File: src/rtl/bias_estimator.sv
// rtl/bias_estimator.sv - windowed mean of a signed sample stream for bias calibration
//
// On a start pulse, averages the next 2^SampleBits signed samples and presents
// the floor mean as a single-beat valid/ready result. Input data is consumed,
// never passed through.
//
// Ports:
//   aclk        clock, rising edge
//   aresetn     asynchronous active-low reset
//   start       single-cycle request to begin/restart a measurement
//   in_tvalid   input sample valid
//   in_tready   input sample accepted (low while a result is pending)
//   in_tdata    signed input sample
//   out_tvalid  bias result valid
//   out_tready  downstream accepts the result
//   out_tdata   signed bias result (window mean, floor)
//   busy        measurement in progress or result pending

module bias_estimator #(
  parameter int DataWidth  = 24,
  parameter int SampleBits = 12
) (
  input  logic                 aclk,
  input  logic                 aresetn,
  input  logic                 start,
  input  logic                 in_tvalid,
  output logic                 in_tready,
  input  logic [DataWidth-1:0] in_tdata,
  output logic                 out_tvalid,
  input  logic                 out_tready,
  output logic [DataWidth-1:0] out_tdata,
  output logic                 busy
);

  localparam int AccWidth = DataWidth + SampleBits;
  localparam logic [SampleBits-1:0] CntMax = '1;
  localparam logic [SampleBits-1:0] CntOne = SampleBits'(1);

  typedef enum logic [1:0] {
    IDLE  = 2'd0,
    ACCUM = 2'd1,
    DONE  = 2'd2
  } state_t;

  state_t state, state_nxt;

  logic signed [AccWidth-1:0] acc;
  logic signed [AccWidth-1:0] sample_ext;
  logic signed [AccWidth-1:0] sum;
  logic [SampleBits-1:0]      cnt;
  logic                       accept;
  logic                       last_beat;

  // in_tready decodes straight from the state register so a pending result
  // back-pressures upstream without any input-to-output path.
  assign in_tready  = (state != DONE);
  assign accept     = in_tvalid & in_tready;
  assign sample_ext = {{SampleBits{in_tdata[DataWidth-1]}}, in_tdata};
  assign sum        = acc + sample_ext;
  // A start in ACCUM takes priority, so the beat in that cycle never completes a window.
  assign last_beat  = (state == ACCUM) && !start && accept && (cnt == CntMax);

  always_comb begin
    state_nxt = state;
    case (state)
      IDLE:    if (start) state_nxt = ACCUM;
      ACCUM:   if (last_beat) state_nxt = DONE;
      DONE:    if (out_tvalid && out_tready) state_nxt = IDLE;
      default: state_nxt = IDLE;
    endcase
  end

  always_ff @(posedge aclk or negedge aresetn) begin
    if (!aresetn) begin
      state      <= IDLE;
      acc        <= '0;
      cnt        <= '0;
      out_tvalid <= 1'b0;
      out_tdata  <= '0;
      busy       <= 1'b0;
    end else begin
      state <= state_nxt;
      busy  <= (state_nxt != IDLE);
      case (state)
        IDLE: begin
          if (start) begin
            acc <= '0;
            cnt <= '0;
          end
        end
        ACCUM: begin
          if (start) begin
            acc <= '0;
            cnt <= '0;
          end else if (accept) begin
            acc <= sum;
            cnt <= cnt + CntOne;  // wraps to 0 on the last beat
            if (cnt == CntMax) begin
              // Arithmetic shift gives floor division; the mean always fits DataWidth.
              out_tdata  <= DataWidth'(sum >>> SampleBits);
              out_tvalid <= 1'b1;
            end
          end
        end
        DONE: begin
          if (out_tready) out_tvalid <= 1'b0;
        end
        default: ;
      endcase
    end
  end

endmodule

File: config.mk
export PLATFORM = ihp-sg13g2
export DESIGN_NAME = bias_estimator
export DESIGN_NICKNAME = d
export VERILOG_FILES = /design/src/rtl/bias_estimator.sv
export SDC_FILE = /design/constraint.sdc
export NUM_CORES = 1
export LEC_CHECK = 0
export ABC_AREA = 1
export ABC_CLOCK_PERIOD_IN_PS = 4000
export BUFFER_PORTS_ARGS = -buffer_cell sg13g2_buf_4
export CORE_MARGIN = 20
export CORE_UTILIZATION = 59
export CTS_BUF_LIST = sg13g2_buf_4
export CTS_CLUSTER_DIAMETER = 150
export DETAILED_ROUTE_END_ITERATION = 8
export PLACE_DENSITY = 0.89
export RECOVER_POWER = 100
export SLEW_MARGIN = 0
export SYNTH_ARGS = -nofsm -noshare
export SYNTH_HDL_FRONTEND = slang
export SYNTH_SLANG_ARGS = --single-unit
File: constraint.sdc
create_clock -name aclk -period 4 [get_ports aclk]
set_clock_uncertainty 0.05 [all_clocks]
set_input_delay 0.8 -clock aclk [delete_from_list [all_inputs] [get_ports aclk]]
set_output_delay 0.8 -clock aclk [all_outputs]
set_load 0.05 [all_outputs]
File: ihp-sg13g2_excerpts/config.mk
# Excerpt of ihp-sg13g2/config.mk
# A value set with ?= is a default, which the design's own settings replace.
export DONT_USE_CELLS += \
sg13g2_lgcp_1 \
sg13g2_sighold \
sg13g2_slgcp_1 \
sg13g2_dfrbp_2
export MIN_ROUTING_LAYER    ?= Metal2
export MAX_ROUTING_LAYER    ?= Metal5
File: ihp-sg13g2_excerpts/tech.lef
# Excerpt of ihp-sg13g2/lef/sg13g2_tech.lef
LAYER Metal1
  TYPE ROUTING ;
  DIRECTION HORIZONTAL ;
  PITCH 0.42 ;
  WIDTH 0.16 ;
END Metal1
LAYER Metal2
  TYPE ROUTING ;
  DIRECTION VERTICAL ;
  PITCH 0.48 ;
  WIDTH 0.20 ;
END Metal2
LAYER Metal3
  TYPE ROUTING ;
  DIRECTION HORIZONTAL ;
  PITCH 0.42 ;
  WIDTH 0.20 ;
END Metal3
LAYER Metal4
  TYPE ROUTING ;
  DIRECTION VERTICAL ;
  PITCH 0.48 ;
  WIDTH 0.20 ;
END Metal4
LAYER Metal5
  TYPE ROUTING ;
  DIRECTION HORIZONTAL ;
  PITCH 0.42 ;
  WIDTH 0.20 ;
END Metal5
# Excerpt of ihp-sg13g2/lef/sg13g2_stdcell.lef
SITE CoreSite
  CLASS CORE ;
  SIZE 0.48 BY 3.78 ;
END CoreSite
File: ihp-sg13g2_excerpts/setRC.tcl
# Excerpt of ihp-sg13g2/setRC.tcl
# kohm/um and pF/um, for estimates until the routed wires are extracted.
set_layer_rc -layer Metal2 -resistance 2.53519E-03 -capacitance 1.69121E-04
set_layer_rc -layer Metal3 -resistance 1.54329E-03 -capacitance 1.82832E-04
set_layer_rc -layer Metal4 -resistance 6.31424E-04 -capacitance 1.66454E-04
set_layer_rc -layer Metal5 -resistance 6.84051E-04 -capacitance 8.57431E-05
set_wire_rc -signal -resistance 2.07259E-03 -capacitance 1.73072E-04
set_wire_rc -clock -resistance 2.48603E-03 -capacitance 1.44812E-04
File: ihp-sg13g2_excerpts/cells.lib
/* Parts of the Liberty data used for synthesis and timing (excerpt, values as in the source).
   Cells: for some kinds of gate, the type with the most total area after synthesis of run 1. Some
   cells of the worst setup path after synthesis of run 1 are included. Delay tables are given for
   some arcs of that path, cut to the rows and columns near its slews and loads. Further tables are
   examples, with their first few index points only. Everything else is left out. */
/* ihp-sg13g2/lib/sg13g2_stdcell_typ_1p20V_25C.lib */
library (sg13g2_stdcell_typ_1p20V_25C) {
  delay_model : table_lookup;
  capacitive_load_unit (1,pf);
  leakage_power_unit : "1pW";
  time_unit : "1ns";
  voltage_unit : "1V";
  nom_temperature : 25;
  nom_voltage : 1.2;
  operating_conditions (sg13g2_stdcell_typ_1p20V_25C) {
    process : 1;
    temperature : 25;
    voltage : 1.2;
  }
  lu_table_template (TIMING_DELAY_7x7ds1) {
    variable_1 : input_net_transition;
    variable_2 : total_output_net_capacitance;
  }
  power_lut_template (passive_POWER_7x1ds1) {
    variable_1 : input_transition_time;
  }
  cell (sg13g2_dfrbpq_1) {
    area : 48.9888;
    cell_leakage_power : 510.516;
    pin (Q) {
      direction : "output";
      function : "IQ";
      max_capacitance : 0.3;
    }
    pin (CLK) {
      direction : "input";
      capacitance : 0.00276968;
      rise_capacitance : 0.00296935;
      fall_capacitance : 0.00253673;
      internal_power () {
        rise_power (passive_POWER_7x1ds1) {
          index_1 ("0.0186, 0.0966");
          values ( \
            "0.0110468, 0.0106605" \
          );
        }
      }
    }
    pin (D) {
      direction : "input";
      capacitance : 0.00141962;
      rise_capacitance : 0.00140953;
      fall_capacitance : 0.00142972;
    }
    pin (RESET_B) {
      direction : "input";
      capacitance : 0.00508666;
      rise_capacitance : 0.00509659;
      fall_capacitance : 0.00507838;
    }
    ff (IQ,IQN) {
      clear : "RESET_B'";
      clocked_on : "CLK";
      next_state : "D";
    }
  }
  cell (sg13g2_inv_1) {
    area : 5.4432;
    cell_leakage_power : 63.0032;
    pin (Y) {
      direction : "output";
      function : "!(A)";
      max_capacitance : 0.3;
    }
    pin (A) {
      direction : "input";
      capacitance : 0.00286745;
      rise_capacitance : 0.0029192;
      fall_capacitance : 0.00281571;
    }
  }
  cell (sg13g2_nand2_1) {
    area : 7.2576;
    cell_leakage_power : 81.2456;
    pin (Y) {
      direction : "output";
      function : "!(A*B)";
      max_capacitance : 0.3;
    }
    pin (A) {
      direction : "input";
      capacitance : 0.00288593;
      rise_capacitance : 0.00292764;
      fall_capacitance : 0.00284422;
    }
    pin (B) {
      direction : "input";
      capacitance : 0.00297812;
      rise_capacitance : 0.00309603;
      fall_capacitance : 0.0028602;
    }
  }
  cell (sg13g2_nand2_2) {
    area : 10.8864;
    pin (Y) {
      direction : "output";
      function : "!(A*B)";
      max_capacitance : 0.6;
      timing () {
        related_pin : "A";
        timing_sense : negative_unate;
        timing_type : combinational;
        cell_fall (TIMING_DELAY_7x7ds1) {
          index_1 ("0.0186, 0.0966, 0.174");
          index_2 ("0.001, 0.0468, 0.078");
          values ( \
            "0.027759, 0.128487, 0.194985", \
            "0.0486642, 0.169885, 0.237191", \
            "0.0604594, 0.205843, 0.277278" \
          );
        }
      }
      timing () {
        related_pin : "B";
        timing_sense : negative_unate;
        timing_type : combinational;
        cell_fall (TIMING_DELAY_7x7ds1) {
          index_1 ("0.0186, 0.0966, 0.174");
          index_2 ("0.001, 0.0468, 0.078");
          values ( \
            "0.0335398, 0.133185, 0.199677", \
            "0.0573555, 0.170153, 0.237361", \
            "0.0707263, 0.201703, 0.271956" \
          );
        }
      }
    }
    pin (A) {
      direction : "input";
      capacitance : 0.00559162;
      rise_capacitance : 0.00568422;
      fall_capacitance : 0.00549903;
    }
    pin (B) {
      direction : "input";
      capacitance : 0.00571313;
      rise_capacitance : 0.00595231;
      fall_capacitance : 0.00547395;
    }
  }
  cell (sg13g2_nand3_1) {
    area : 9.072;
    pin (Y) {
      direction : "output";
      function : "!(A*B*C)";
      max_capacitance : 0.3;
      timing () {
        related_pin : "A";
        timing_sense : negative_unate;
        timing_type : combinational;
        cell_rise (TIMING_DELAY_7x7ds1) {
          index_1 ("0.0186, 0.0966");
          index_2 ("0.001, 0.0234");
          values ( \
            "0.0256186, 0.0893872", \
            "0.0492942, 0.132368" \
          );
        }
      }
    }
    pin (A) {
      direction : "input";
      capacitance : 0.00287977;
      rise_capacitance : 0.00291574;
      fall_capacitance : 0.0028438;
    }
    pin (B) {
      direction : "input";
      capacitance : 0.00300949;
      rise_capacitance : 0.00311491;
      fall_capacitance : 0.00290407;
    }
    pin (C) {
      direction : "input";
      capacitance : 0.00297917;
      rise_capacitance : 0.00310025;
      fall_capacitance : 0.00285809;
    }
  }
  cell (sg13g2_nor2_1) {
    area : 7.2576;
    cell_leakage_power : 82.9235;
    pin (Y) {
      direction : "output";
      function : "!(A+B)";
      max_capacitance : 0.3;
    }
    pin (A) {
      direction : "input";
      capacitance : 0.00304068;
      rise_capacitance : 0.00301218;
      fall_capacitance : 0.00306918;
    }
    pin (B) {
      direction : "input";
      capacitance : 0.00291906;
      rise_capacitance : 0.00299277;
      fall_capacitance : 0.00284534;
    }
  }
  cell (sg13g2_o21ai_1) {
    area : 9.072;
    cell_leakage_power : 126.64;
    pin (Y) {
      direction : "output";
      function : "!((A1+A2)*B1)";
      max_capacitance : 0.3;
      timing () {
        related_pin : "A1";
        timing_sense : negative_unate;
        timing_type : combinational;
        cell_rise (TIMING_DELAY_7x7ds1) {
          index_1 ("0.0186, 0.0966");
          index_2 ("0.001, 0.0234");
          values ( \
            "0.0668415, 0.223627", \
            "0.0953483, 0.256032" \
          );
        }
      }
    }
    pin (A1) {
      direction : "input";
      capacitance : 0.00337155;
      rise_capacitance : 0.00346418;
      fall_capacitance : 0.00327892;
    }
    pin (A2) {
      direction : "input";
      capacitance : 0.0033406;
      rise_capacitance : 0.00352754;
      fall_capacitance : 0.00315366;
    }
    pin (B1) {
      direction : "input";
      capacitance : 0.00320963;
      rise_capacitance : 0.00329962;
      fall_capacitance : 0.00311964;
    }
  }
}
### Use of the excerpt's cells after synthesis of run 1

Instances and area
* dfrbpq_1: count 76, area 3723.1 um^2
* nand2_1: count 104, area 754.8 um^2
* o21ai_1: count 81, area 734.8 um^2
* inv_1: count 88, area 479.0 um^2
* nor2_1: count 62, area 450.0 um^2
* nand2_2: count 39, area 424.6 um^2
* nand3_1: count 36, area 326.6 um^2
* other types (20): count 130, area 1433.3 um^2
* total: count 616, area 8326.2 um^2

### Worst setup path after synthesis of run 1, arc by arc

Ideal clock, no wire load.

* path type: in2reg
* input arrival: 0.8000 ns

Arcs
* nand2_2: arc A to Y, edge in and out rise to fall, slew at the input 0.0000 ns, output load 0.0116 pF, arc delay 0.0449 ns, arrival at the output 0.8449 ns
* o21ai_1: arc A1 to Y, edge in and out fall to rise, slew at the input 0.0486 ns, output load 0.0087 pF, arc delay 0.1320 ns, arrival at the output 0.9770 ns
* nand2_2: arc A to Y, edge in and out rise to fall, slew at the input 0.1226 ns, output load 0.0112 pF, arc delay 0.0814 ns, arrival at the output 1.0584 ns
* nand2_2: arc A to Y, edge in and out fall to rise, slew at the input 0.0623 ns, output load 0.0086 pF, arc delay 0.0441 ns, arrival at the output 1.1025 ns
* nand2_2: arc A to Y, edge in and out rise to fall, slew at the input 0.0389 ns, output load 0.0083 pF, arc delay 0.0502 ns, arrival at the output 1.1527 ns
* nand2_2: arc A to Y, edge in and out fall to rise, slew at the input 0.0407 ns, output load 0.0059 pF, arc delay 0.0335 ns, arrival at the output 1.1862 ns
* nand3_1: arc A to Y, edge in and out rise to fall, slew at the input 0.0269 ns, output load 0.0142 pF, arc delay 0.1278 ns, arrival at the output 1.3140 ns
* nand2_2: arc A to Y, edge in and out fall to rise, slew at the input 0.1406 ns, output load 0.0088 pF, arc delay 0.0619 ns, arrival at the output 1.3759 ns
* nand3_1: arc A to Y, edge in and out rise to fall, slew at the input 0.0500 ns, output load 0.0083 pF, arc delay 0.1004 ns, arrival at the output 1.4763 ns
* nand2_2: arc A to Y, edge in and out fall to rise, slew at the input 0.0962 ns, output load 0.0059 pF, arc delay 0.0485 ns, arrival at the output 1.5248 ns
* nand3_1: arc A to Y, edge in and out rise to fall, slew at the input 0.0376 ns, output load 0.0084 pF, arc delay 0.0959 ns, arrival at the output 1.6207 ns
* nand2_2: arc A to Y, edge in and out fall to rise, slew at the input 0.0952 ns, output load 0.0059 pF, arc delay 0.0483 ns, arrival at the output 1.6690 ns
* [... 9 more ...]
* nand2_2: arc A to Y, edge in and out fall to rise, slew at the input 0.0346 ns, output load 0.0121 pF, arc delay 0.0416 ns, arrival at the output 2.2480 ns
* nand2_2: arc A to Y, edge in and out rise to fall, slew at the input 0.0450 ns, output load 0.0055 pF, arc delay 0.0454 ns, arrival at the output 2.2935 ns
* nand2_2: arc A to Y, edge in and out fall to rise, slew at the input 0.0398 ns, output load 0.0121 pF, arc delay 0.0432 ns, arrival at the output 2.3367 ns
* nand2_2: arc A to Y, edge in and out rise to fall, slew at the input 0.0450 ns, output load 0.0055 pF, arc delay 0.0454 ns, arrival at the output 2.3821 ns
* nand2_2: arc A to Y, edge in and out fall to rise, slew at the input 0.0352 ns, output load 0.0109 pF, arc delay 0.0398 ns, arrival at the output 2.4219 ns
* nand2_2: arc A to Y, edge in and out rise to fall, slew at the input 0.0423 ns, output load 0.0112 pF, arc delay 0.0579 ns, arrival at the output 2.4798 ns
* nand2_2: arc A to Y, edge in and out fall to rise, slew at the input 0.0507 ns, output load 0.0110 pF, arc delay 0.0446 ns, arrival at the output 2.5244 ns
* nand2_1: arc A to Y, edge in and out rise to fall, slew at the input 0.0482 ns, output load 0.0028 pF, arc delay 0.0471 ns, arrival at the output 2.5715 ns
* nand3_1: arc A to Y, edge in and out fall to rise, slew at the input 0.0345 ns, output load 0.0060 pF, arc delay 0.0454 ns, arrival at the output 2.6169 ns
* nand2_2: arc B to Y, edge in and out rise to fall, slew at the input 0.0497 ns, output load 0.0110 pF, arc delay 0.0659 ns, arrival at the output 2.6829 ns
* nand2_2: arc A to Y, edge in and out fall to rise, slew at the input 0.0496 ns, output load 0.0057 pF, arc delay 0.0356 ns, arrival at the output 2.7184 ns
* nand2_2: arc A to Y, edge in and out rise to fall, slew at the input 0.0278 ns, output load 0.0014 pF, arc delay 0.0312 ns, arrival at the output 2.7496 ns

* arrival: 2.7496 ns
* data required time: 3.8314 ns
* path slack: 1.0818 ns

==> results of run 1 <==
-- path summary, 6_finish.rpt --
path                            depth (start not counted)  slack (ns)                      start                        end
worst max-delay path                                   32        0.56                in_tdata[0]        acc[33]$_DFFE_PN0P_
worst min-delay path                                    2        0.24  out_tdata[17]$_DFFE_PN0P_  out_tdata[17]$_DFFE_PN0P_
worst max register to register                         18        1.04         cnt[1]$_DFFE_PN0P_  out_tdata[20]$_DFFE_PN0P_
worst min register to register                          2        0.24  out_tdata[17]$_DFFE_PN0P_  out_tdata[17]$_DFFE_PN0P_
max in group asynchronous                               4        2.39                    aresetn  out_tdata[14]$_DFFE_PN0P_
min in group asynchronous                               1        0.74                    aresetn         acc[2]$_DFFE_PN0P_
-- synthesized netlist by cell type (2+ instances only) --
library cell,count,area share
sg13g2_a21oi_1,41,0.045
sg13g2_nand4_1,3,0.0039
sg13g2_nand2_1,104,0.091
sg13g2_nand2b_1,16,0.017
sg13g2_nor3_1,4,0.0044
sg13g2_a21o_1,2,0.0031
sg13g2_xnor2_1,18,0.031
sg13g2_o21ai_1,81,0.088
sg13g2_xor2_1,12,0.021
sg13g2_dfrbpq_1,76,0.45
sg13g2_nand3b_1,2,0.0031
sg13g2_mux2_1,3,0.0065
sg13g2_inv_1,88,0.058
sg13g2_buf_4,2,0.0035
sg13g2_nand2_2,39,0.051
sg13g2_nor2_1,62,0.054
sg13g2_buf_8,2,0.0057
sg13g2_nand3_1,36,0.039
sg13g2_nor2b_1,6,0.0065
sg13g2_a22oi_1,2,0.0026
sg13g2_buf_1,11,0.0096
-- cells in the final DEF, fill, tap and decap left out --
| master | count |
|---|---|
| sg13g2_buf_4 | 42 |
| sg13g2_mux2_1 | 3 |
| sg13g2_nor2_1 | 62 |
| sg13g2_and2_1 | 1 |
| sg13g2_a21oi_1 | 41 |
| sg13g2_nand2_2 | 19 |
| sg13g2_nand3_1 | 36 |
| sg13g2_nand2b_1 | 16 |
| sg13g2_nor2b_1 | 6 |
| sg13g2_nand2_1 | 124 |
| sg13g2_nor4_1 | 1 |
| sg13g2_a22oi_1 | 2 |
| sg13g2_xor2_1 | 12 |
| sg13g2_a21o_1 | 2 |
| sg13g2_nand4_1 | 3 |
| sg13g2_buf_1 | 62 |
| sg13g2_dlygate4sd2_1 | 1 |
| sg13g2_nor2_2 | 1 |
| sg13g2_and3_1 | 1 |
| sg13g2_o21ai_1 | 81 |
| sg13g2_xnor2_1 | 18 |
| sg13g2_nand3b_1 | 2 |
| sg13g2_inv_1 | 93 |
| sg13g2_dfrbpq_1 | 76 |
| sg13g2_nor3_1 | 4 |
-- state kept, by name (all words and copies together) (netlist names) --
signal and count:
acc 36, busy 1, cnt 12, out_tdata 24, out_tvalid 1, state 2
-- power breakdown --
part	switching (uW)	internal, uW
registers	68.3	1210
clock network	170	158
logic	386	225
-- stage by stage --
stage	std cells	utilization	instance area (um2)
finish	709	0.6819	9168
global route	709	0.6819	9168
CTS	709	0.7042	9468
detailed placement	688	0.6842	9199
global placement	688	0.6842	9199
floorplan	616	-	8326
-- cell families after synthesis --
| logic type | share of synthesized area |
|---|---|
| DFF | 0.4472 |
| and+or+nand+nor | 0.2768 |
| buffers and inverters | 0.07867 |
| xor gates and xnor gates | 0.05230 |
| AOI/OAI and AO/OA | 0.1386 |
| muxes | 0.006537 |
-- critical path: cells and delay by family --
family          cells  cell delay [ns]
buf+inv             1             0.18
simple gates       28             2.20
xor+xnor            1             0.14
compound gates      2             0.22
-- metal layers --
layer	vias to the layer above	global-route usage	share of wire
Metal5	-	0	0.0025
Metal4	2	0.0001786	0.043
Metal3	113	0.1277	0.43
Metal2	1927	0.2188	0.53
Metal1	2201	-	-
-- final cells by class --
cell class                      count  area (um2)  area share
Sequential cell                    76        3723      0.4061
Inverter                           89       484.4     0.05284
Timing Repair Buffer               88       827.4     0.09024
Clock buffer                       17       246.8     0.02691
Multi-Input combinational cell    435        3865      0.4215
Clock inverter                      4       21.77    0.002375
==> summary by stage, run 1 <==
Run status
The flow ran to the end, but the final reports show violations. The final reports fail on max-fanout violations.

Drt
The routed wire length per instance is 21.44 um. In this run the remaining antenna-violating nets after routing total 0. Detailed routing placed a total of 6.477 mm of wire on Metal3. For this block, the routed nets add up to 15.20 mm of wire. After detailed routing, the number of vias per cell comes to 5.984. The number of violations reported at the end of detailed-routing iteration 0 is 355. The total iterations of the first detailed-routing run is 4.

The Metal2 wire length is 8.025 mm. The via total after detailed routing is 4243. The amount of wire on Metal4 after detailed routing is 659 um. After detailed routing, the number of remaining DRC violations is 0.

Power
For this design the static power due to leakage is 0.3074 uW. For this design the ratio of total power to cell area is 241.3 mW/mm2. The worst supply voltage drop on vdd is 5.715 mV. The completed layout was analyzed and its total power is 2213 uW.

CTS
The register clock-pin slew on the reported worst setup and hold paths is 0.04 ns. Counting every sink on the clock net gives 76. In this run the deepest clock path goes through 2 buffers. The number of H-tree levels is 4. The insertion delay of the later-clocked pin in the worst-skew pair is 0.28 ns.

The clock tree from TritonCTS is done. The cell at the root of the clock tree is sg13g2_buf_4. Once the clock tree was built, the setup fixing pass inserted 0 buffers.

Post-CTS repair changed the size of 0 cells. For this design, the CTS-stage hold fixing added 0 buffers. The number of clock buffers added by TritonCTS is 17.

STA
Of the available clock period, the critical path in the final layout requires 0.8589. The final number of max-transition violations is 0. At the pin with the least slew margin, the transition time is 0.8793 ns.

Setup repair after global routing left no endpoint under its margin. In the post-route analysis, the smallest setup slack over all paths is 0.5645 ns. The total setup violations reported at the end of the flow is 0. The accumulated negative setup slack is 0 ns.

The final worst hold slack is 0.2407 ns. The number of hold violations in the final report is 0. Derived from the worst setup path, the maximum achievable clock frequency is 291.1 MHz. The tightest slew margin relative to the limit is 0.6493.

The max-fanout violation count is 1. The clock period minus final worst setup slack is 3.435 ns.

Logic synthesis
Synthesis instantiated 27 different standard cells from the library. Averaged over all synthesized cells, the footprint is 13.52 um2. The commonest register cell after synthesis is sg13g2_dfrbpq_1.

The synthesized area is 0.008326 mm2. Counting flops and latches in the post-synthesis netlist gives 76. The number of warning messages in the yosys log is 1.

The share of the Yosys chip area taken by registers is 0.4472. The net count of the mapped netlist is 645. Synthesis produced a netlist whose cell count is 616.

Placed design
The worst-case setup slack after placement is 0.6189 ns. The final weighted congestion in routability-driven placement is 0.5335. Detailed placement finished with a half-perimeter wire length of 12.28 mm.

During placement, the flow inserted port buffers numbering 55.

Setup path
By instance count, the cell type seen most on the critical path is sg13g2_nand2_2. The worst setup path is captured at a flop. Along the worst path, the maximum fanout reaches 4. Data arrives at the worst endpoint at 3.53 ns. Data on the critical path is required at its endpoint by 4.09 ns. The slowest stage of the critical path belongs to the cell sg13g2_dlygate4sd2_1. The critical setup path kind is in -> reg. The worst setup path is launched from an input pin. On the worst path, the slowest cell contributes a delay of 0.18 ns.

Worst hold path
The path class of the tightest hold or removal check is reg -> reg.

Die
The initialized floorplan defines 30 standard-cell rows. The die is 158.8 um tall. The initial cell density of the core is 0.6193. 56 I/O pins were placed. The placeable core region is 0.01344 mm2. The die is 158.8 um wide. Across the placement rows, the number of tap cells is 0.

The die covers 0.02522 mm2.

Layout
The synthesis-to-finish area growth is 10.11%. The fraction of final layout cells with drive strength greater than 1 is 0.08745. The layout has 702 filler cells. The final layout net count is 736. The count of antenna diodes in the layout is 0.

Global routing
The leftover overflow at the end of global routing is 0. Entering global routing, the biggest net connects 17 pins. The initial antenna violation count is 0. The number of global-route vias before repair is 4182.

For this run, the total global-route usage over all layers was measured as 0.08395. The global-route wire length before repair is 25.06 mm.

Job
The max-cap check violation count is 0.
(Power assumes the default switching activity.)
==> run 2: changes to the inputs <==
==> constraint.sdc (replaced) <==
create_clock -name aclk -period 4 [get_ports aclk]
set_clock_uncertainty 0.05 [all_clocks]
set_input_delay 0.6 -clock aclk [delete_from_list [all_inputs] [get_ports aclk]]
set_output_delay 0.6 -clock aclk [all_outputs]
set_load 0.05 [all_outputs]
==> run 2 against run 1 <==
Compared with the run above:
- the run still ends with max-fanout violations unresolved
- register-to-register slack barely moved
- global-route usage rose by 0.074 points
- setup slack improved by 0.21 ns
- sequential power is essentially flat
- hold slack worse by 0.0030 ns
- clock power about the same
- maximum frequency up 6.4%
- first-iteration DRC count decreased by 32%
- via count grew 0.64%
- wire length is 0.78% higher
==> summary by stage, run 2 (synthesis gave the netlist of run 1 again) <==
Placed design
The final weighted congestion in routability-driven placement is 0.5335 (unchanged). The instance count after placement with tap cells included is 688 (unchanged). The final HPWL from detailed placement is 12.25 mm (-0.26%). The total placed instance area is 0.009199 mm2 (unchanged).

The worst-case setup slack after placement is 0.8619 ns (+0.2430 ns). The count of input and output buffers is 55 (unchanged).

Setup path
In this run the critical register-to-register path is captured at out_tdata[20]$_DFFE_PN0P_. The critical path capture point type is a flop. The most frequent cell on the critical path is sg13g2_nand2_1. The worst path required time was 4.12 ns (+0.03 ns). The signal arrival time at the worst endpoint is 3.35 ns (-0.18 ns).

The worst setup path is launched from an input pin. The slowest cell on the critical path is sg13g2_dlygate4sd2_1. The startpoint of the most critical register-to-register path is cnt[0]$_DFFE_PN0P_. The biggest fanout along the worst timing path was 4 (unchanged). The critical setup path kind is in -> reg.

The delay contributed by the slowest stage of the critical path came to 0.18 ns (about the same). The path depth of the worst reg2reg path is 18 (unchanged). The register-to-register path setup slack is 1.05 ns (about the same).

Global routing
The initial antenna violation count came to 0 (unchanged). The leftover overflow at the end of global routing is 0 (unchanged). The global-route wire length before repair is 25.22 mm (+0.63%). The total routing resource utilization after global routing is 0.08469 (+0.0007371).

The largest net degree at the start of global routing is 17 (unchanged). The number of global-route vias before repair is 4146 (-0.86%).

Worst hold path
The path class of the tightest hold or removal check is reg -> reg. The hold path startpoint is out_tdata[10]$_DFFE_PN0P_. The path with the worst hold slack has its endpoint at out_tdata[10]$_DFFE_PN0P_. The number of cells traversed by the worst hold path is 2 (unchanged).

STA
The setup slack of the critical path after layout is 0.7697 ns (+0.2052 ns). The total setup violations reported at the end of the flow was 0 (unchanged). The tightest slew margin relative to the limit was 0.6678 (+0.01850). The ratio of final minimum period to clock period is 0.8076 (-0.05130).

The accumulated negative setup slack was 0 ns (unchanged). The clock period minus final worst setup slack came to 3.230 ns (-0.2052 ns). The achievable clock frequency came to 309.6 MHz (+6.4%). The final number of max-transition violations is 0 (unchanged).

The actual transition at the worst max-transition pin was 0.8329 ns (-0.04638 ns). Setup repair after global routing left no endpoint under its margin. The max-fanout violation count is 1 (unchanged). The number of hold violations in the final report is 0 (unchanged).

Drt
The number of violations reported at the end of detailed-routing iteration 0 is 243 (-32%). The Metal2 wire length is 8.026 mm (about the same). The routed wire length was 15.32 mm (+0.78%). The post-route DRC violation count is 0 (unchanged).

The uppermost signal routing layer after detailed routing is Metal4. The amount of wire on Metal4 after detailed routing came to 787 um (+19%). The routed wire length per instance was 21.61 um (+0.78%).

The via total after detailed routing came to 4270 (+0.64%). The Metal3 layer wire length in the routed design was 6.503 mm (+0.40%). The via density per instance is 6.023 (+0.64%).

The antenna violation net count after detailed routing was 0 (unchanged). The total iterations of the first detailed-routing run is 4 (unchanged).

Die
The number of ports placed on the die boundary is 56 (unchanged). The area of the die is 0.02522 mm2 (unchanged). The number of well-tap cells placed came to 0 (unchanged).

The site row count is 30 (unchanged). The die width is 158.8 um (unchanged). The chip height is 158.8 um (unchanged).

The placeable core region is 0.01344 mm2 (unchanged). The initial cell density of the core is 0.6193 (unchanged).

Run status
The checks that failed: max-fanout violations. The run finished, with violations left.

Layout
The number of flip-flops in the largest register was 36 (unchanged). Leaving out fill and tap cells, the most frequent cell in the layout is sg13g2_nand2_1. The final layout net count is 736 (unchanged). The count of antenna diodes in the layout came to 0 (unchanged). The number of fill cells in the layout was 684 (-2.6%). The fraction of final layout cells with drive strength greater than 1 is 0.07757 (-0.009873). The largest registers in the layout are acc (36), out_tdata (24), cnt (12). The area used by sequential logic in the layout was 0.003723 mm2 (unchanged). The final design instance area without fill is 0.009143 mm2 (-0.28%). acc holds more flip-flops than any other register. Relative to the synthesized area, the layout overhead comes to 9.806%. The post-route non-filler standard cell count is 709 (unchanged). In the layout the commonest cells are sg13g2_nand2_1, sg13g2_inv_1, sg13g2_o21ai_1. The total area of multi-input combinational cells is 0.003839 mm2 (-0.66%).

CTS
The number of clock buffers inserted by TritonCTS came to 17 (unchanged). The clock tree from TritonCTS is done. The insertion delay of the later-clocked pin in the worst-skew pair is 0.29 ns (about the same). The number of clock sinks is 76 (unchanged). The number of setup buffers added after CTS is 0 (unchanged).

The total of cells resized after clock tree synthesis was 0 (unchanged). The count of hold buffers inserted by post-cts repair was 0 (unchanged). CTS placed an instance of sg13g2_buf_4 at the clock tree root. The number of H-tree levels was 4 (unchanged). The worst-case clock buffer depth is 2 (unchanged). The register clock-pin slew on the reported worst setup and hold paths is 0.04 ns (about the same).

Power
The worst supply voltage drop on vdd is 5.144 mV (-10%). The total power of the final layout was 2214 uW (about the same). The power density over cell area is 242.2 mW/mm2 (+0.34%).

The leakage power figure is 0.3127 uW (+1.7%).

Job
The max-cap check violation count is 0 (unchanged).
## run 2: cell types whose count changed in the layout (fill, tap and decap cells not counted)
cell / delta
sg13g2_nand2_2: -7
sg13g2_nand2_1: +7
## run 2: routing by layer
metal / global-route usage / vias up
Metal5: 0 / -
Metal4: 0.0003573 / 0
Metal3: 0.1304 / 122
Metal2: 0.2185 / 1940
Metal1: - / 2208
## run 2: worst max-delay path by stage
stage / startpoint / end / slack (ns) / cells past startpoint
after floorplan: in_tdata[0] / out_tdata[23]$_DFFE_PN0P_ / 1.28 / 33
after global placement: in_tdata[0] / out_tdata[23]$_DFFE_PN0P_ / 1.03 / 34
after detailed placement: in_tdata[0] / acc[35]$_DFFE_PN0P_ / 0.86 / 33
after CTS: in_tdata[0] / acc[35]$_DFFE_PN0P_ / 1.16 / 33
after global routing: in_tdata[0] / acc[35]$_DFFE_PN0P_ / 0.44 / 33
final: in_tdata[0] / acc[35]$_DFFE_PN0P_ / 0.77 / 33
## run 2: area by class of cell
class / instances / area share
clock buffers: 17 / 0.02699
flip-flops and latches: 76 / 0.4072
inverters: 89 / 0.05299
clock inverters: 4 / 0.002381
multi-input cells: 435 / 0.4199
repair buffers: 88 / 0.09049
## run 2: report_power, final
part	switching, uW	internal [uW]
Combinational	386	223
Clock	173	158
Sequential	67.8	1210
## run 2: metrics by stage
stage	utilization	hold slack, ns
floorplan	-	0.2171
global placement	0.6842	0.2285
detailed placement	0.6842	0.2346
CTS	0.7042	0.2477
global route	0.6800	0.2519
finish	0.6800	0.2378
## run 2: worst max-delay path: cells and delay by family
| family | cells | cell delay [ns] |
|---|---|---|
| simple gates | 31 | 2.40 |
| buf+inv | 1 | 0.18 |
| compound gates | 1 | 0.16 |
==> run 3: changes to the inputs <==
- ABC_CLOCK_PERIOD_IN_PS: 4000 -> 3200
- clock period: 4 -> 3.2 ns (I/O delays scaled with it)
==> run 3 against run 2 <==
Compared with the run above:
- design area is 0.71% higher
- total power grew 25%
- global-route usage hardly changed
- critical path depth grew 3
- largest cell class unchanged
- the flow still finishes with violations (max-fanout violations)
==> summary by stage, run 3 (synthesis gave the netlist of run 1 again) <==
Layout
The fraction of final layout cells with drive strength greater than 1 is 0.1001 (+0.02257). The total area of multi-input combinational cells is 0.003897 mm2 (+1.5%). The number of flip-flops in the largest register is 36 (unchanged).

The area growth from synthesis to layout is 10.59%. The count of antenna diodes in the layout is 0 (unchanged). In the layout the commonest cells are sg13g2_nand2_1, sg13g2_inv_1, sg13g2_o21ai_1. The final layout net count is 736 (unchanged). The commonest non-fill, non-tap cell in the layout is sg13g2_nand2_1. The area used by sequential logic in the layout is 0.003723 mm2 (unchanged).

The largest register by flop count is acc. The largest registers in the layout are acc (36), out_tdata (24), cnt (12). The post-route non-filler standard cell count was 709 (unchanged). The number of fill cells in the layout is 673 (-1.6%). The final design instance area without fill is 0.009208 mm2 (+0.71%).

Drt
The total iterations of the first detailed-routing run was 4 (unchanged). The via total after detailed routing is 4198 (-1.7%). The routed wire length per instance is 21.42 um (-0.86%). The routed wire length is 15.19 mm (-0.86%). The number of violations reported at the end of detailed-routing iteration 0 came to 285 (+17%).

The via density per instance is 5.921 (-1.7%). The antenna violation net count after detailed routing is 0 (unchanged). The post-route DRC violation count is 0 (unchanged).

STA
Setup repair after global routing left no endpoint under its margin. The number of hold violations in the final report is 0 (unchanged). The final number of max-transition violations was 0 (unchanged).

Static timing analysis puts the maximum clock frequency at 348.3 MHz. The accumulated negative setup slack is 0 ns (unchanged). After layout, the minimum clock period comes to 2.871 ns. The max-fanout violation count is 1 (unchanged).

The actual transition at the worst max-transition pin was 0.4486 ns (-0.3843 ns). The tightest slew margin relative to the limit is 0.8211 (+0.1533). Of the available clock period, the critical path in the final layout requires 0.8973. The total setup violations reported at the end of the flow was 0 (unchanged).

Global routing
The Metal4 track demand over resource in global routing is 0.001429 (+0.001072). The initial antenna violation count is 0 (unchanged). The global-route track usage on Metal2 is 0.2197 (+0.001250). The leftover overflow at the end of global routing was 0 (unchanged). The number of global-route vias before repair is 4184 (+0.92%).

The largest net degree at the start of global routing came to 17 (unchanged). The Metal3 global-route usage is 0.1280 (-0.002450). The global-route wire length before repair was 25.19 mm (-0.11%). The most heavily used metal layer in global routing is Metal2.

The total routing resource utilization after global routing is 0.08450 (-0.0001940).

Placed design
The instance count after placement with tap cells included was 688 (unchanged). The total placed instance area came to 0.009199 mm2 (unchanged). The final HPWL from detailed placement came to 12.13 mm (-1.0%). The count of input and output buffers was 55 (unchanged). The final weighted congestion in routability-driven placement was 0.5335 (unchanged).

Die
The die width is 158.8 um (unchanged). The site row count is 30 (unchanged). The placeable core region is 0.01344 mm2 (unchanged). The chip height is 158.8 um (unchanged). The number of ports placed on the die boundary came to 56 (unchanged).

The initial cell density of the core came to 0.6193 (unchanged). The area of the die is 0.02522 mm2 (unchanged). The number of well-tap cells placed is 0 (unchanged).

Setup path
The critical path capture point type is a flop. The register-to-register path setup slack was 0.37 ns (-0.68 ns). The biggest fanout along the worst timing path came to 4 (unchanged). The slowest cell on the critical path is sg13g2_o21ai_1. The delay contributed by the slowest stage of the critical path is 0.14 ns (-0.04 ns). The kind of launch point of the worst setup path is an input pin. The critical setup path kind is in -> reg. By instance count, the cell type seen most on the critical path is sg13g2_nand2_1.

The worst path required time is 3.32 ns (-0.80 ns). The signal arrival time at the worst endpoint is 2.99 ns (-0.36 ns).

Job
The max-cap check violation count is 0 (unchanged).

Power
The net switching power of the design came to 787.4 uW (+26%). The internal cell power came to 1989 uW (+25%). The portion of total power attributed to combinational logic is 0.277 (+0.002).

The sequential group share of total power is 0.574 (about the same). The power density over cell area is 301.5 mW/mm2 (+25%). The worst supply voltage drop on vdd is 4.079 mV (-21%). The leakage power figure came to 0.3101 uW (-0.82%). The share of total power in the clock network is 0.149 (about the same). The fraction of power spent switching nets is 0.2836 (+0.0003448).

Run status
The flow ran to the end, but the final reports show violations. The final reports fail on max-fanout violations.

Worst hold path
The min-delay analysis places its worst path in the category reg -> reg.

CTS
The count of hold buffers inserted by post-cts repair is 0 (unchanged). The worst-case clock buffer depth is 2 (unchanged). The register clock-pin slew on the reported worst setup and hold paths came to 0.04 ns (about the same). The clock tree from TritonCTS is done.

The root buffer cell chosen for the clock tree is sg13g2_buf_4. The number of clock sinks is 76 (unchanged). The number of clock buffers inserted by TritonCTS is 17 (unchanged).

The total of cells resized after clock tree synthesis is 0 (unchanged). The number of setup buffers added after CTS was 0 (unchanged). The insertion delay of the later-clocked pin in the worst-skew pair is 0.29 ns (about the same). The number of H-tree levels is 4 (unchanged).
==> run 3: worst paths after layout <==
check                                               start                         to  cells after the start
worst max-delay path                          in_tdata[0]        acc[34]$_DFFE_PN0P_                     36
worst min-delay path            out_tdata[10]$_DFFE_PN0P_  out_tdata[10]$_DFFE_PN0P_                      2
worst max register to register         acc[0]$_DFFE_PN0P_        acc[34]$_DFFE_PN0P_                     35
worst min register to register  out_tdata[10]$_DFFE_PN0P_  out_tdata[10]$_DFFE_PN0P_                      2
max in group asynchronous                         aresetn  out_tdata[14]$_DFFE_PN0P_                      4
min in group asynchronous                         aresetn         acc[2]$_DFFE_PN0P_                      1
==> run 3: metal layers <==
metal	part of all wire	up-vias	wire length, um
Metal2	0.54	1882	8180
Metal1	-	2198	-
Metal4	0.042	0	631
Metal3	0.42	118	6375
Metal5	0	-	0
==> run 3: per-stage QoR <==
step                      hold slack [ns]  worst slack (ns)  utilization  total power [uW]
after global placement             0.2286            0.3527       0.6842              2344
after CTS                          0.2481            0.4611       0.7042              2798
after detailed placement           0.2345            0.1824       0.6842              2382
final                              0.2388            0.3286       0.6849              2776
after floorplan                    0.2171            0.6018            -              2191
after global routing               0.2524           0.08768       0.6849              2925
==> run 3: cell type report <==
class | instances | area share
clock buffer | 17 | 0.02680
inverter | 89 | 0.05261
sequential | 76 | 0.4043
timing repair buffer | 88 | 0.09064
clock inverter | 4 | 0.002365
multi-input combinational | 435 | 0.4233
==> run 3: power groups by stage <==
stage,sequential [uW],combinational (uW),clock [uW]
detailed placement,1610,775,0
global route,1610,860,459
CTS,1590,783,422
finish,1590,769,414
global placement,1600,744,0
floorplan,1600,596,0
==> run 3: worst max-delay path, delay by kind of cell <==
kind                   cells  cell delay, ns
buffers and inverters      1            0.07
AND/OR/NAND/NOR           33            2.20
AO/OA/AOI/OAI              1            0.14
XOR/XNOR                   1            0.10
